$ cat config.mk
export PLATFORM = asap7
export DESIGN_NAME = uart_rx
export DESIGN_NICKNAME = d
export VERILOG_FILES = /design/src/rtl/uart_rx.sv
export SDC_FILE = /design/constraint.sdc
export NUM_CORES = 1
export LEC_CHECK = 0
export ABC_AREA = 1
export BUFFER_PORTS_ARGS = -buffer_cell BUFx3_ASAP7_75t_R
export CAP_MARGIN = 25
export CORE_MARGIN = 1.5
export CORE_UTILIZATION = 33
export CORNER = BC
export CTS_CLUSTER_SIZE = 30
export DETAILED_ROUTE_END_ITERATION = 10
export GPL_ROUTABILITY_DRIVEN = 0
export SKIP_LAST_GASP = 1
export SLEW_MARGIN = 20
export SYNTH_ARGS = -nofsm -noshare
export SYNTH_HDL_FRONTEND = slang
export SYNTH_SLANG_ARGS = --single-unit
$ cat constraint.sdc
# times in ps, capacitances in fF
create_clock -name clk -period 340 [get_ports clk]
set_clock_uncertainty 5 [all_clocks]
set_input_delay 17 -clock clk [delete_from_list [all_inputs] [get_ports clk]]
set_output_delay 17 -clock clk [all_outputs]
set_load 2 [all_outputs]
$ cat src/rtl/uart_rx.sv
// 8N1 UART receiver with two-flop input synchronizer and centre sampling.
// One-entry holding register with valid/ready handshake and overrun/frame flags.
module uart_rx #(
  parameter int CLKS_PER_BIT = 1250
) (
  input  logic       clk,
  input  logic       reset,
  input  logic       rx,
  input  logic       rx_ready,
  input  logic       err_clr,
  output logic [7:0] rx_data,
  output logic       rx_valid,
  output logic       frame_err,
  output logic       overrun,
  output logic       busy
);

  localparam int CW = $clog2(CLKS_PER_BIT);
  localparam logic [CW-1:0] HALF = CW'(CLKS_PER_BIT / 2 - 1);
  localparam logic [CW-1:0] FULL = CW'(CLKS_PER_BIT - 1);

  typedef enum logic [2:0] {
    IDLE, START, DATA, STOP, WAIT_HIGH
  } state_t;

  state_t          state_q, state_d;
  logic            sync1_q, sync2_q;
  logic [CW-1:0]   cnt_q, cnt_d;
  logic [2:0]      idx_q, idx_d;
  logic [7:0]      shift_q, shift_d;
  logic [7:0]      data_q, data_d;
  logic            valid_q, valid_d;
  logic            ferr_q, ferr_d;
  logic            ovr_q, ovr_d;
  logic            busy_q, busy_d;
  logic            rxs, load, consume, take;

  assign rxs = sync2_q;

  always_comb begin
    state_d = state_q;
    cnt_d   = cnt_q;
    idx_d   = idx_q;
    shift_d = shift_q;
    ferr_d  = 1'b0;
    load    = 1'b0;
    unique case (state_q)
      IDLE: begin
        cnt_d = '0;
        if (!rxs) state_d = START;
      end
      START: begin
        if (cnt_q == HALF) begin
          cnt_d = '0;
          if (rxs) begin
            state_d = IDLE;
          end else begin
            state_d = DATA;
            idx_d   = 3'd0;
          end
        end else begin
          cnt_d = cnt_q + 1'b1;
        end
      end
      DATA: begin
        if (cnt_q == FULL) begin
          cnt_d   = '0;
          shift_d = {rxs, shift_q[7:1]};
          idx_d   = idx_q + 3'd1;
          if (idx_q == 3'd7) state_d = STOP;
        end else begin
          cnt_d = cnt_q + 1'b1;
        end
      end
      STOP: begin
        if (cnt_q == FULL) begin
          cnt_d = '0;
          if (rxs) begin
            load    = 1'b1;
            state_d = IDLE;
          end else begin
            ferr_d  = 1'b1;
            state_d = WAIT_HIGH;
          end
        end else begin
          cnt_d = cnt_q + 1'b1;
        end
      end
      WAIT_HIGH: begin
        cnt_d = '0;
        if (rxs) state_d = IDLE;
      end
      default: begin
        state_d = IDLE;
        cnt_d   = '0;
      end
    endcase
  end

  // A consume on the stop-sample edge frees the slot for the new byte.
  always_comb begin
    consume = valid_q & rx_ready;
    take    = load & (~valid_q | consume);
    valid_d = (valid_q & ~consume) | take;
    data_d  = take ? shift_q : data_q;
    ovr_d   = (load & valid_q & ~consume) | (ovr_q & ~err_clr);
    busy_d  = (state_d != IDLE);
  end

  always_ff @(posedge clk or negedge reset) begin
    if (!reset) begin
      sync1_q <= 1'b1;
      sync2_q <= 1'b1;
      state_q <= IDLE;
      cnt_q   <= '0;
      idx_q   <= 3'd0;
      shift_q <= 8'h00;
      data_q  <= 8'h00;
      valid_q <= 1'b0;
      ferr_q  <= 1'b0;
      ovr_q   <= 1'b0;
      busy_q  <= 1'b0;
    end else begin
      sync1_q <= rx;
      sync2_q <= sync1_q;
      state_q <= state_d;
      cnt_q   <= cnt_d;
      idx_q   <= idx_d;
      shift_q <= shift_d;
      data_q  <= data_d;
      valid_q <= valid_d;
      ferr_q  <= ferr_d;
      ovr_q   <= ovr_d;
      busy_q  <= busy_d;
    end
  end

  assign rx_data   = data_q;
  assign rx_valid  = valid_q;
  assign frame_err = ferr_q;
  assign overrun   = ovr_q;
  assign busy      = busy_q;

endmodule

==> impl_metrics.json, run 1 <==
{
  "routedWlPerCell_um": 1.344,
  "path_common_cell": "NOR2x2",
  "die_h_um": 12.48,
  "synthArstFlopShare_pct": 100.0,
  "cts_setup_buffers": 0,
  "cts.clk_slew.worst_paths_ps": 27,
  "final.min_clock_period_ps": 232.0,
  "routed_wl_um": 461,
  "dieArea_sq_um": 155.7,
  "yosysMostFrequentCell": "DFFASRHQNx1",
  "placedCellCount": 325,
  "ir_worst_vdd_mv": 1.876,
  "worstSetupPathType": "register to register",
  "p_leak_nw": 18.43,
  "fin_crit_sh_pct": 68.23,
  "clkPwrFrac_pct": 44.0,
  "grt_usage_pct": 3.958,
  "setup_viol_count_final": 0,
  "syn-mean-instance-area_sq_um": 0.1440,
  "instances_no_fill": 343,
  "numClockSinks": 39,
  "clk_path_buf_depth": 2,
  "synthTopCellsByArea": "DFFASRHQNx1, NAND2x1, NOR2x1, OAI21x1, INVx1",
  "synth.largest_area_cell": "DFFASRHQNx1",
  "pin_count": 17,
  "placed_cell_area_sq_um": 34.39,
  "grt_max_degree": 38,
  "vias": 1825,
  "worstReg2RegStart": "cnt_q[6]",
  "required_ps": 361,
  "wl_m4_um": 26,
  "ys_top_cells_by_count": "DFFASRHQNx1, INVx1, NAND2x1",
  "finalWorstSetupSlack_ps": 108.0,
  "ys_types": 25,
  "drt-pass1-iter-count": 2,
  "drc": 0,
  "p_per_area_mw_per_mm2": 6209,
  "maxCapViolCount": 0,
  "vias_per_cell": 5.321,
  "drt-m2-wl_um": 197,
  "synth_flop_cell": "DFFASRHQNx1",
  "fillers": 459,
  "critPathBufInv": 1,
  "m3_length_um": 220,
  "grt_overflow_total": 0,
  "worst_pin_slew_ps": 125.6,
  "area_delta_synth_final_pct": 20.84,
  "synth_top_area_share_pct": 49.85,
  "syn_inst": 206,
  "p_sw_uw": 67.84,
  "r2r-end": "idx_q[0]",
  "dp_hpwl_um": 337.2,
  "cts_resized": 0,
  "htree_num_levels": 2,
  "cp_slowest_stage_delay_ps": 58,
  "drive_above_1_share_pct": 20.73,
  "fin_setup_tns_ps": 0,
  "finalHoldViolations": 0,
  "grt_pass1_wl_um": 794,
  "p_int_uw": 154.7,
  "final_area_sq_um": 35.84,
  "ys_seq_area_share_pct": 49.85,
  "power_frac_comb_pct": 5.5,
  "rsz0062_at_grt": "false",
  "r2r_setup_slack_ps": 108,
  "endpoint_kind": "register",
  "hold_buffers": 10,
  "grt_pass1_vias": 1733,
  "antenna_left": 0,
  "pre_cts_ws_ps": 108.9,
  "start_kind": "register",
  "drt_iter0_markers": 39,
  "synthesis.area_sq_um": 29.66,
  "ys_ff_latch": 39,
  "whs_path_depth": 4,
  "min_to": "sync1_q",
  "nets": 279,
  "num_rows": 34,
  "min_path_type": "primary input to register",
  "status": "completed",
  "clk_latency_ps": 39,
  "rr_worst_depth": 8,
  "root_buffer": "BUFx2",
  "critPathTopFamily": "simple AND/OR/NAND/NOR gates",
  "seqPwrFrac_pct": 50.5,
  "worst_path_max_delay_cell": "DFFASRHQNx1",
  "switching_share_pct": 30.49,
  "slew_headroom_pct": 60.75,
  "slew_violations": 0,
  "fin_util_pct": 41.31,
  "place.port_buffers": 16,
  "diodes": 0,
  "yosys_warnings": 1,
  "path_max_fanout": 17,
  "start_util_pct": 34.19,
  "cts_buffers": 5,
  "crit_arrival_ps": 253,
  "core_sq_um": 86.75,
  "hp-start": "rx",
  "cp_cell_sequence": "INVx4 -> NAND2x2 -> NOR2x2 -> NAND3x2 -> NOR2x2 -> NOR2x2 -> NAND2x1 -> OAI21x1",
  "max_clock_freq_ghz": 4.311,
  "cts_tree": "built",
  "die_w_um": 12.48
}
-- worst max path at each step --
stage	endpoint	slack, ps	cells past startpoint	start
finish	idx_q[0]	108	8	cnt_q[6]
global route	idx_q[2]	95	7	cnt_q[3]
CTS	idx_q[0]	105	7	cnt_q[3]
detailed placement	idx_q[0]	109	8	cnt_q[6]
global placement	idx_q[0]	113	8	cnt_q[6]
floorplan	shift_q[4]	143	8	cnt_q[6]
-- placed cells by master, fill, tap and decap left out, drive strengths merged --
| cell | n |
|---|---|
| TIEHI | 39 |
| AO22 | 1 |
| AOI21 | 3 |
| XOR2 | 2 |
| NOR2 | 24 |
| NOR3 | 1 |
| NAND2 | 34 |
| OR4 | 10 |
| DFFASRHQN | 39 |
| OAI21 | 15 |
| OA21 | 4 |
| AND2 | 5 |
| BUF | 33 |
| NAND3 | 5 |
| OR2 | 1 |
| INV | 39 |
| AND3 | 12 |
| AO21 | 8 |
-- through the flow --
stage	hold WS, ps	total power, mW
CTS	2.185	0.2254
floorplan	-13.79	0.1206
detailed placement	12.28	0.1257
global route	0.8569	0.2312
global placement	12.21	0.1256
finish	3.698	0.2225
-- power by group through the flow --
stage | Clock, mW | Sequential, mW | Combinational, mW
finish | 0.0980 | 0.112 | 0.0122
global route | 0.106 | 0.112 | 0.0131
CTS | 0.101 | 0.112 | 0.0123
detailed placement | 0 | 0.116 | 0.00964
global placement | 0 | 0.116 | 0.00961
floorplan | 0 | 0.116 | 0.00468
-- cells by family after synthesis --
family | share of synthesized area, %
compound gates | 11.26
xor+xnor | 1.082
buf+inv | 6.932
flops | 49.85
other cells | 0.1475
simple gates | 30.73
-- flip-flops by register name, indices dropped and copies added (netlist names) --
name,count
cnt_q,11
rx_data,8
shift_q,8
idx_q,3
state_q,3
busy,1
frame_err,1
overrun,1
rx_valid,1
rxs,1
sync1_q,1
-- per-layer routing --
layer	vias up	share of wire, %	GRT usage (%)
M1	742	-	-
M2	1010	43	9.201
M3	57	48	7.316
M4	16	5.6	1.485
M5	0	3.5	1.448
M6	0	0	0
M7	-	0	0
-- cell type report --
cell class / instances / area [sq um] / area share, %
sequential: 39 / 14.78 / 41.25
multi-input combinational: 125 / 12.77 / 35.64
timing repair buffer: 26 / 2.129 / 5.940
tap: 68 / 1.983 / 5.533
inverter: 38 / 1.750 / 4.882
tie: 39 / 1.706 / 4.760
clock buffer: 7 / 0.6124 / 1.709
clock inverter: 1 / 0.1021 / 0.2848
-- tightest hold or removal path: stages --
cell   delay, ps
BUFx2         10
BUFx2         12
BUFx3         11
BUFx2         12
Note: power is estimated with default switching activity, not from simulation.
==> inputs of run 2 (changes only) <==
==> constraint.sdc (replaced) <==
# times in ps, capacitances in fF
create_clock -name clk -period 190 [get_ports clk]
set_clock_uncertainty 5 [all_clocks]
set_input_delay 9.5 -clock clk [delete_from_list [all_inputs] [get_ports clk]]
set_output_delay 9.5 -clock clk [all_outputs]
set_load 2 [all_outputs]
==> impl_metrics.json, run 2 (synthesis gave the netlist of run 1 again) <==
{
  "status": "complete, but fails checks",
  "violations": "setup timing",
  "dieArea_sq_um": 155.7,
  "root_buffer": "BUFx2",
  "min_path_type": "primary input to register",
  "largest-register": "cnt_q",
  "grt_pass1_vias": 1815,
  "whs_path_depth": 5,
  "nets": 311,
  "setup_viol_count_final": 3,
  "routedWlPerCell_um": 1.341,
  "power_frac_comb_pct": 5.8,
  "vias_per_cell": 5.267,
  "maxCapViolCount": 0,
  "path_max_fanout": 6,
  "pin_count": 17,
  "hp-start": "rx",
  "fin_setup_tns_ps": -1.800,
  "endpoint_kind": "register",
  "fillers": 471,
  "start_util_pct": 34.19,
  "p_per_area_mw_per_mm2": 10460,
  "final.min_clock_period_ps": 190.7,
  "slew_headroom_pct": 62.79,
  "numClockSinks": 39,
  "max_clock_freq_ghz": 5.244,
  "mostFrequentLayoutCell": "BUFx3",
  "drt-pass1-iter-count": 3,
  "p_total_uw": 408.3,
  "worstReg2RegStart": "cnt_q[1]",
  "required_ps": 211,
  "start_kind": "register",
  "area_delta_synth_final_pct": 31.56,
  "grt_usage_pct": 4.141,
  "routed_wl_um": 503,
  "grt_pass1_wl_um": 827,
  "r2r-end": "idx_q[1]",
  "cts_buffers": 5,
  "clk_latency_ps": 38,
  "die_h_um": 12.48,
  "final_cell_mix": "BUFx3, DFFASRHQNx1, TIEHIx1, INVx1, NAND2x1",
  "antenna_left": 0,
  "worst_pin_slew_ps": 119.1,
  "core_sq_um": 86.75,
  "die_w_um": 12.48,
  "diodes": 0,
  "placed_cell_area_sq_um": 36.26,
  "clkPwrFrac_pct": 45.0,
  "fin_crit_sh_pct": 100.4,
  "slew_violations": 0,
  "min_to": "sync1_q",
  "grt_overflow_total": 0,
  "r2r_setup_slack_ps": -0.7,
  "vias": 1975,
  "cts_tree": "built",
  "rsz0062_at_grt": "true",
  "drive_above_1_share_pct": 30.62,
  "drt_iter0_markers": 36,
  "crit_arrival_ps": 212,
  "num_rows": 34,
  "switching_share_pct": 28.58,
  "finalWorstSetupSlack_ps": -0.7018,
  "final_area_sq_um": 39.02,
  "htree_num_levels": 2,
  "finalHoldViolations": 0,
  "worstSetupPathType": "register to register",
  "pre_cts_ws_ps": 2.385,
  "drc": 0,
  "p_sw_uw": 116.7,
  "grt_max_degree": 38,
  "dp_hpwl_um": 362.3,
  "ir_worst_vdd_mv": 2.866,
  "clk_path_buf_depth": 2,
  "fin_hold_ws_ps": 8.715,
  "rr_worst_depth": 8,
  "p_int_uw": 291.6,
  "largest_reg_flops": 11,
  "cts.clk_slew.worst_paths_ps": 25,
  "place.port_buffers": 16,
  "p_leak_nw": 23.31,
  "seqPwrFrac_pct": 49.2
}
run 2: area by class of cell:
cell class	instances	area, sq um	share of cell area, %
well taps	68	1.983	5.082
flip-flops and latches	39	14.78	37.89
tie cells	39	1.706	4.372
repair buffers	58	5.030	12.89
clock buffers	8	0.7436	1.906
multi-input cells	125	13.02	33.37
inverters	38	1.750	4.484
run 2: stage by stage:
step,cells,utilization [%]
final,375,44.97
after global routing,375,44.97
after CTS,368,44.00
after detailed placement,345,41.80
after global placement,345,41.80
after floorplan,244,-
run 2: layer usage:
metal  global-route usage (%)  part of all wire (%)  up-vias  wire length, um
M1                          -                     -      805                -
M2                      9.508                    43     1086              217
M3                      7.992                    50       69              249
M4                     0.9640                   4.2       15               21
M5                      1.796                   2.8        0               14
M6                          0                     0        0                0
M7                          0                     0        -                0
run 2: how the worst max path moves through the flow:
stage | start | endpoint | slack (ps) | cells after the start
after detailed placement | cnt_q[0] | cnt_q[9] | 2 | 8
after floorplan | cnt_q[6] | shift_q[4] | -6 | 8
after CTS | cnt_q[0] | cnt_q[9] | -1 | 8
after global routing | cnt_q[0] | cnt_q[9] | -9 | 8
after global placement | cnt_q[1] | idx_q[0] | 4 | 8
final | cnt_q[1] | idx_q[1] | -0.7 | 8
run 2: critical path, cell delays in order, from the launching register on:
cell	delay, ps
DFFASRHQNx1	52
NAND2x1	20
NOR2x2	13
NAND3x2	22
NOR2x2	15
BUFx6f	16
NOR2x2	15
NAND2x1	11
OAI21x1	6
run 2: power groups by stage:
stage	sequential, mW	combinational (mW)	clock [mW]
floorplan	0.208	0.00837	0
global placement	0.208	0.0171	0
detailed placement	0.208	0.0173	0
CTS	0.201	0.0231	0.188
global route	0.201	0.0253	0.196
finish	0.201	0.0236	0.184
run 2: repair_timing:
action	4_1_cts	5_1_grt
pin swaps	0	1
setup buffers	1	6
gates cloned	0	1
endpoints found under the hold margin	42	0
hold buffers	14	0
endpoints found under the setup margin	5	26
gates resized for setup	1	5
==> inputs of run 3 (changes only) <==
--- a/config.mk
+++ b/config.mk
@@ -5,7 +5,6 @@
 export SDC_FILE = /design/constraint.sdc
 export NUM_CORES = 1
 export LEC_CHECK = 0
-export ABC_AREA = 1
 export BUFFER_PORTS_ARGS = -buffer_cell BUFx3_ASAP7_75t_R
 export CAP_MARGIN = 25
 export CORE_MARGIN = 1.5
==> impl_metrics.json, run 3 <==
{
  "pre_cts_ws_ps": -11.15,
  "drive_above_1_share_pct": 39.15,
  "violations": "setup timing",
  "synth_flop_cell": "DFFASRHQNx1",
  "max_clock_freq_ghz": 4.874,
  "ir_worst_vdd_mv": 3.215,
  "grt_use_m4_pct": 1.551,
  "routedWlPerCell_um": 1.461,
  "nets": 285,
  "diodes": 0,
  "p_total_uw": 410.7,
  "status": "complete, but fails checks",
  "busiest_layer": "M3",
  "routed_wl_um": 507,
  "maxCapViolCount": 0,
  "largest_reg_flops": 11,
  "grt_usage_pct": 4.243,
  "place.port_buffers": 16,
  "synthArstFlopShare_pct": 100.0,
  "crit_arrival_ps": 226,
  "yosys_warnings": 1,
  "cts_buffers": 5,
  "clk_path_buf_depth": 2,
  "synthTopCellsByArea": "DFFASRHQNx1, AOI21x1, AND2x2, AND3x1, INVx1",
  "slew_violations": 0,
  "worstSetupPathType": "register to register",
  "area_delta_synth_final_pct": 34.62,
  "slew_headroom_pct": 68.67,
  "pin_count": 17,
  "grt_pass1_wl_um": 850,
  "clkPwrFrac_pct": 45.2,
  "grt_max_degree": 30,
  "vias": 1950,
  "use_m3_pct": 9.035,
  "htree_num_levels": 2,
  "mostFrequentLayoutCell": "BUFx3",
  "synth_top_area_share_pct": 53.51,
  "path_max_fanout": 8,
  "min_path_type": "primary input to asynchronous set/reset pin",
  "ys_top_cells_by_count": "DFFASRHQNx1, INVx1, AND2x2",
  "cts_setup_buffers": 0,
  "num_rows": 33,
  "fin_hold_ws_ps": 4.121,
  "synthesis.area_sq_um": 27.63,
  "final.min_clock_period_ps": 205.2,
  "dp_hpwl_um": 372.1,
  "ys_ff_latch": 39,
  "endpoint_kind": "register",
  "synth.largest_area_cell": "DFFASRHQNx1",
  "final_cell_mix": "BUFx3, DFFASRHQNx1, TIEHIx1, INVx1, BUFx2",
  "fin_util_pct": 45.74,
  "use_m2_pct": 9.023,
  "power_frac_comb_pct": 5.9,
  "dieArea_sq_um": 147.6,
  "instances_no_fill": 347,
  "p_leak_nw": 22.76,
  "cts.clk_slew.worst_paths_ps": 27,
  "drt_iter0_markers": 44,
  "fillers": 427,
  "drt-pass1-iter-count": 3,
  "setup_viol_count_final": 23,
  "cts_tree": "built",
  "ys_types": 29,
  "die_h_um": 12.15,
  "placedCellCount": 325,
  "grt_pass1_vias": 1902,
  "syn-mean-instance-area_sq_um": 0.1535,
  "finalWorstSetupSlack_ps": -15.16,
  "rsz0062_at_grt": "true",
  "start_util_pct": 33.98,
  "core_sq_um": 81.31,
  "p_int_uw": 289.1,
  "root_buffer": "BUFx2",
  "largest-register": "cnt_q",
  "start_kind": "register",
  "antenna_left": 0,
  "p_per_area_mw_per_mm2": 11040,
  "fin_crit_sh_pct": 108.0,
  "syn_inst": 180,
  "numClockSinks": 39,
  "drc": 0,
  "vias_per_cell": 5.620,
  "switching_share_pct": 29.60,
  "die_w_um": 12.15,
  "ys_seq_area_share_pct": 53.51,
  "yosysMostFrequentCell": "DFFASRHQNx1",
  "grt_overflow_total": 0,
  "p_sw_uw": 121.6,
  "clk_latency_ps": 40,
  "seqPwrFrac_pct": 48.9,
  "finalHoldViolations": 0,
  "required_ps": 211,
  "worst_pin_slew_ps": 100.3
}
## run 3: cell types whose count changed after synthesis, sizes merged, moves of 3 or more
cell / change
AO21: -4
NAND3: -4
AND2: +16
OAI21: -12
AOI21: +13
OR4: -9
INV: -12
OA21: +3
AND5: +3
OR5: +4
NAND2: -27
OR3: +9
NOR2: -19
## run 3: power groups by stage
| stage | logic [mW] | registers [mW] | clock network, mW |
|---|---|---|---|
| finish | 0.0241 | 0.201 | 0.186 |
| detailed placement | 0.0181 | 0.208 | 0 |
| global route | 0.0258 | 0.201 | 0.197 |
| floorplan | 0.00839 | 0.208 | 0 |
| CTS | 0.0239 | 0.201 | 0.187 |
| global placement | 0.0181 | 0.208 | 0 |
## run 3: area by class of cell
cell class	count	area [sq um]	share of cell area [%]
clock inverter	1	0.08748	0.2352
multi-input combinational	111	11.82	31.79
inverter	26	1.137	3.058
clock buffer	7	0.6707	1.803
timing repair buffer	58	5.059	13.60
tie	39	1.706	4.586
tap	66	1.925	5.174
sequential	39	14.78	39.75
## run 3: cell families after synthesis
| group | share of synthesized area [%] |
|---|---|
| AND/OR/NAND/NOR | 23.38 |
| XOR/XNOR | 1.741 |
| AO/OA/AOI/OAI | 15.36 |
| buffers and inverters | 5.858 |
| flip-flops | 53.51 |
| other | 0.1583 |
## run 3: final timing paths
check | from | slack (ps) | depth (start not counted) | endpoint
max | cnt_q[0] | -15 | 5 | rx_data[0]
min | reset | 4 | 5 | shift_q[7]
max reg2reg | cnt_q[0] | -15 | 5 | rx_data[0]
min reg2reg | sync1_q | 26 | 1 | rxs
max in group asynchronous | reset | 104 | 5 | rxs
min in group clk | rx | 9 | 5 | sync1_q
## run 3: timing repair
action / 4_1_cts / 5_1_grt
pin swaps: 10 / 3
hold buffers: 13 / 0
gates cloned: 0 / 1
endpoints found under the setup margin: 26 / 32
resized for setup: 8 / 3
hold endpoints to repair: 32 / 0
## run 3: metrics by stage
step / area (sq um) / TNS (ps)
final: 37.19 / -202.1
after floorplan: 29.32 / -136.9
after CTS: 36.96 / -180.6
after global placement: 34.88 / -137.2
after detailed placement: 34.88 / -170.3
after global routing: 37.19 / -306.5
## run 3: critical path, stage by stage, from the launching register on
cell and delay, ps:
DFFASRHQNx1 52, OR2x2 20, OR5x1 31, OR5x2 51, AND2x2 23, AOI21x1 9
## run 3: metal layers
metal,wire (um),vias to the layer above,share of wire [%]
M7,0,-,0
M6,0,0,0
M5,11,0,2.2
M4,35,11,6.9
M3,266,74,52
M2,194,1097,38
M1,-,768,-
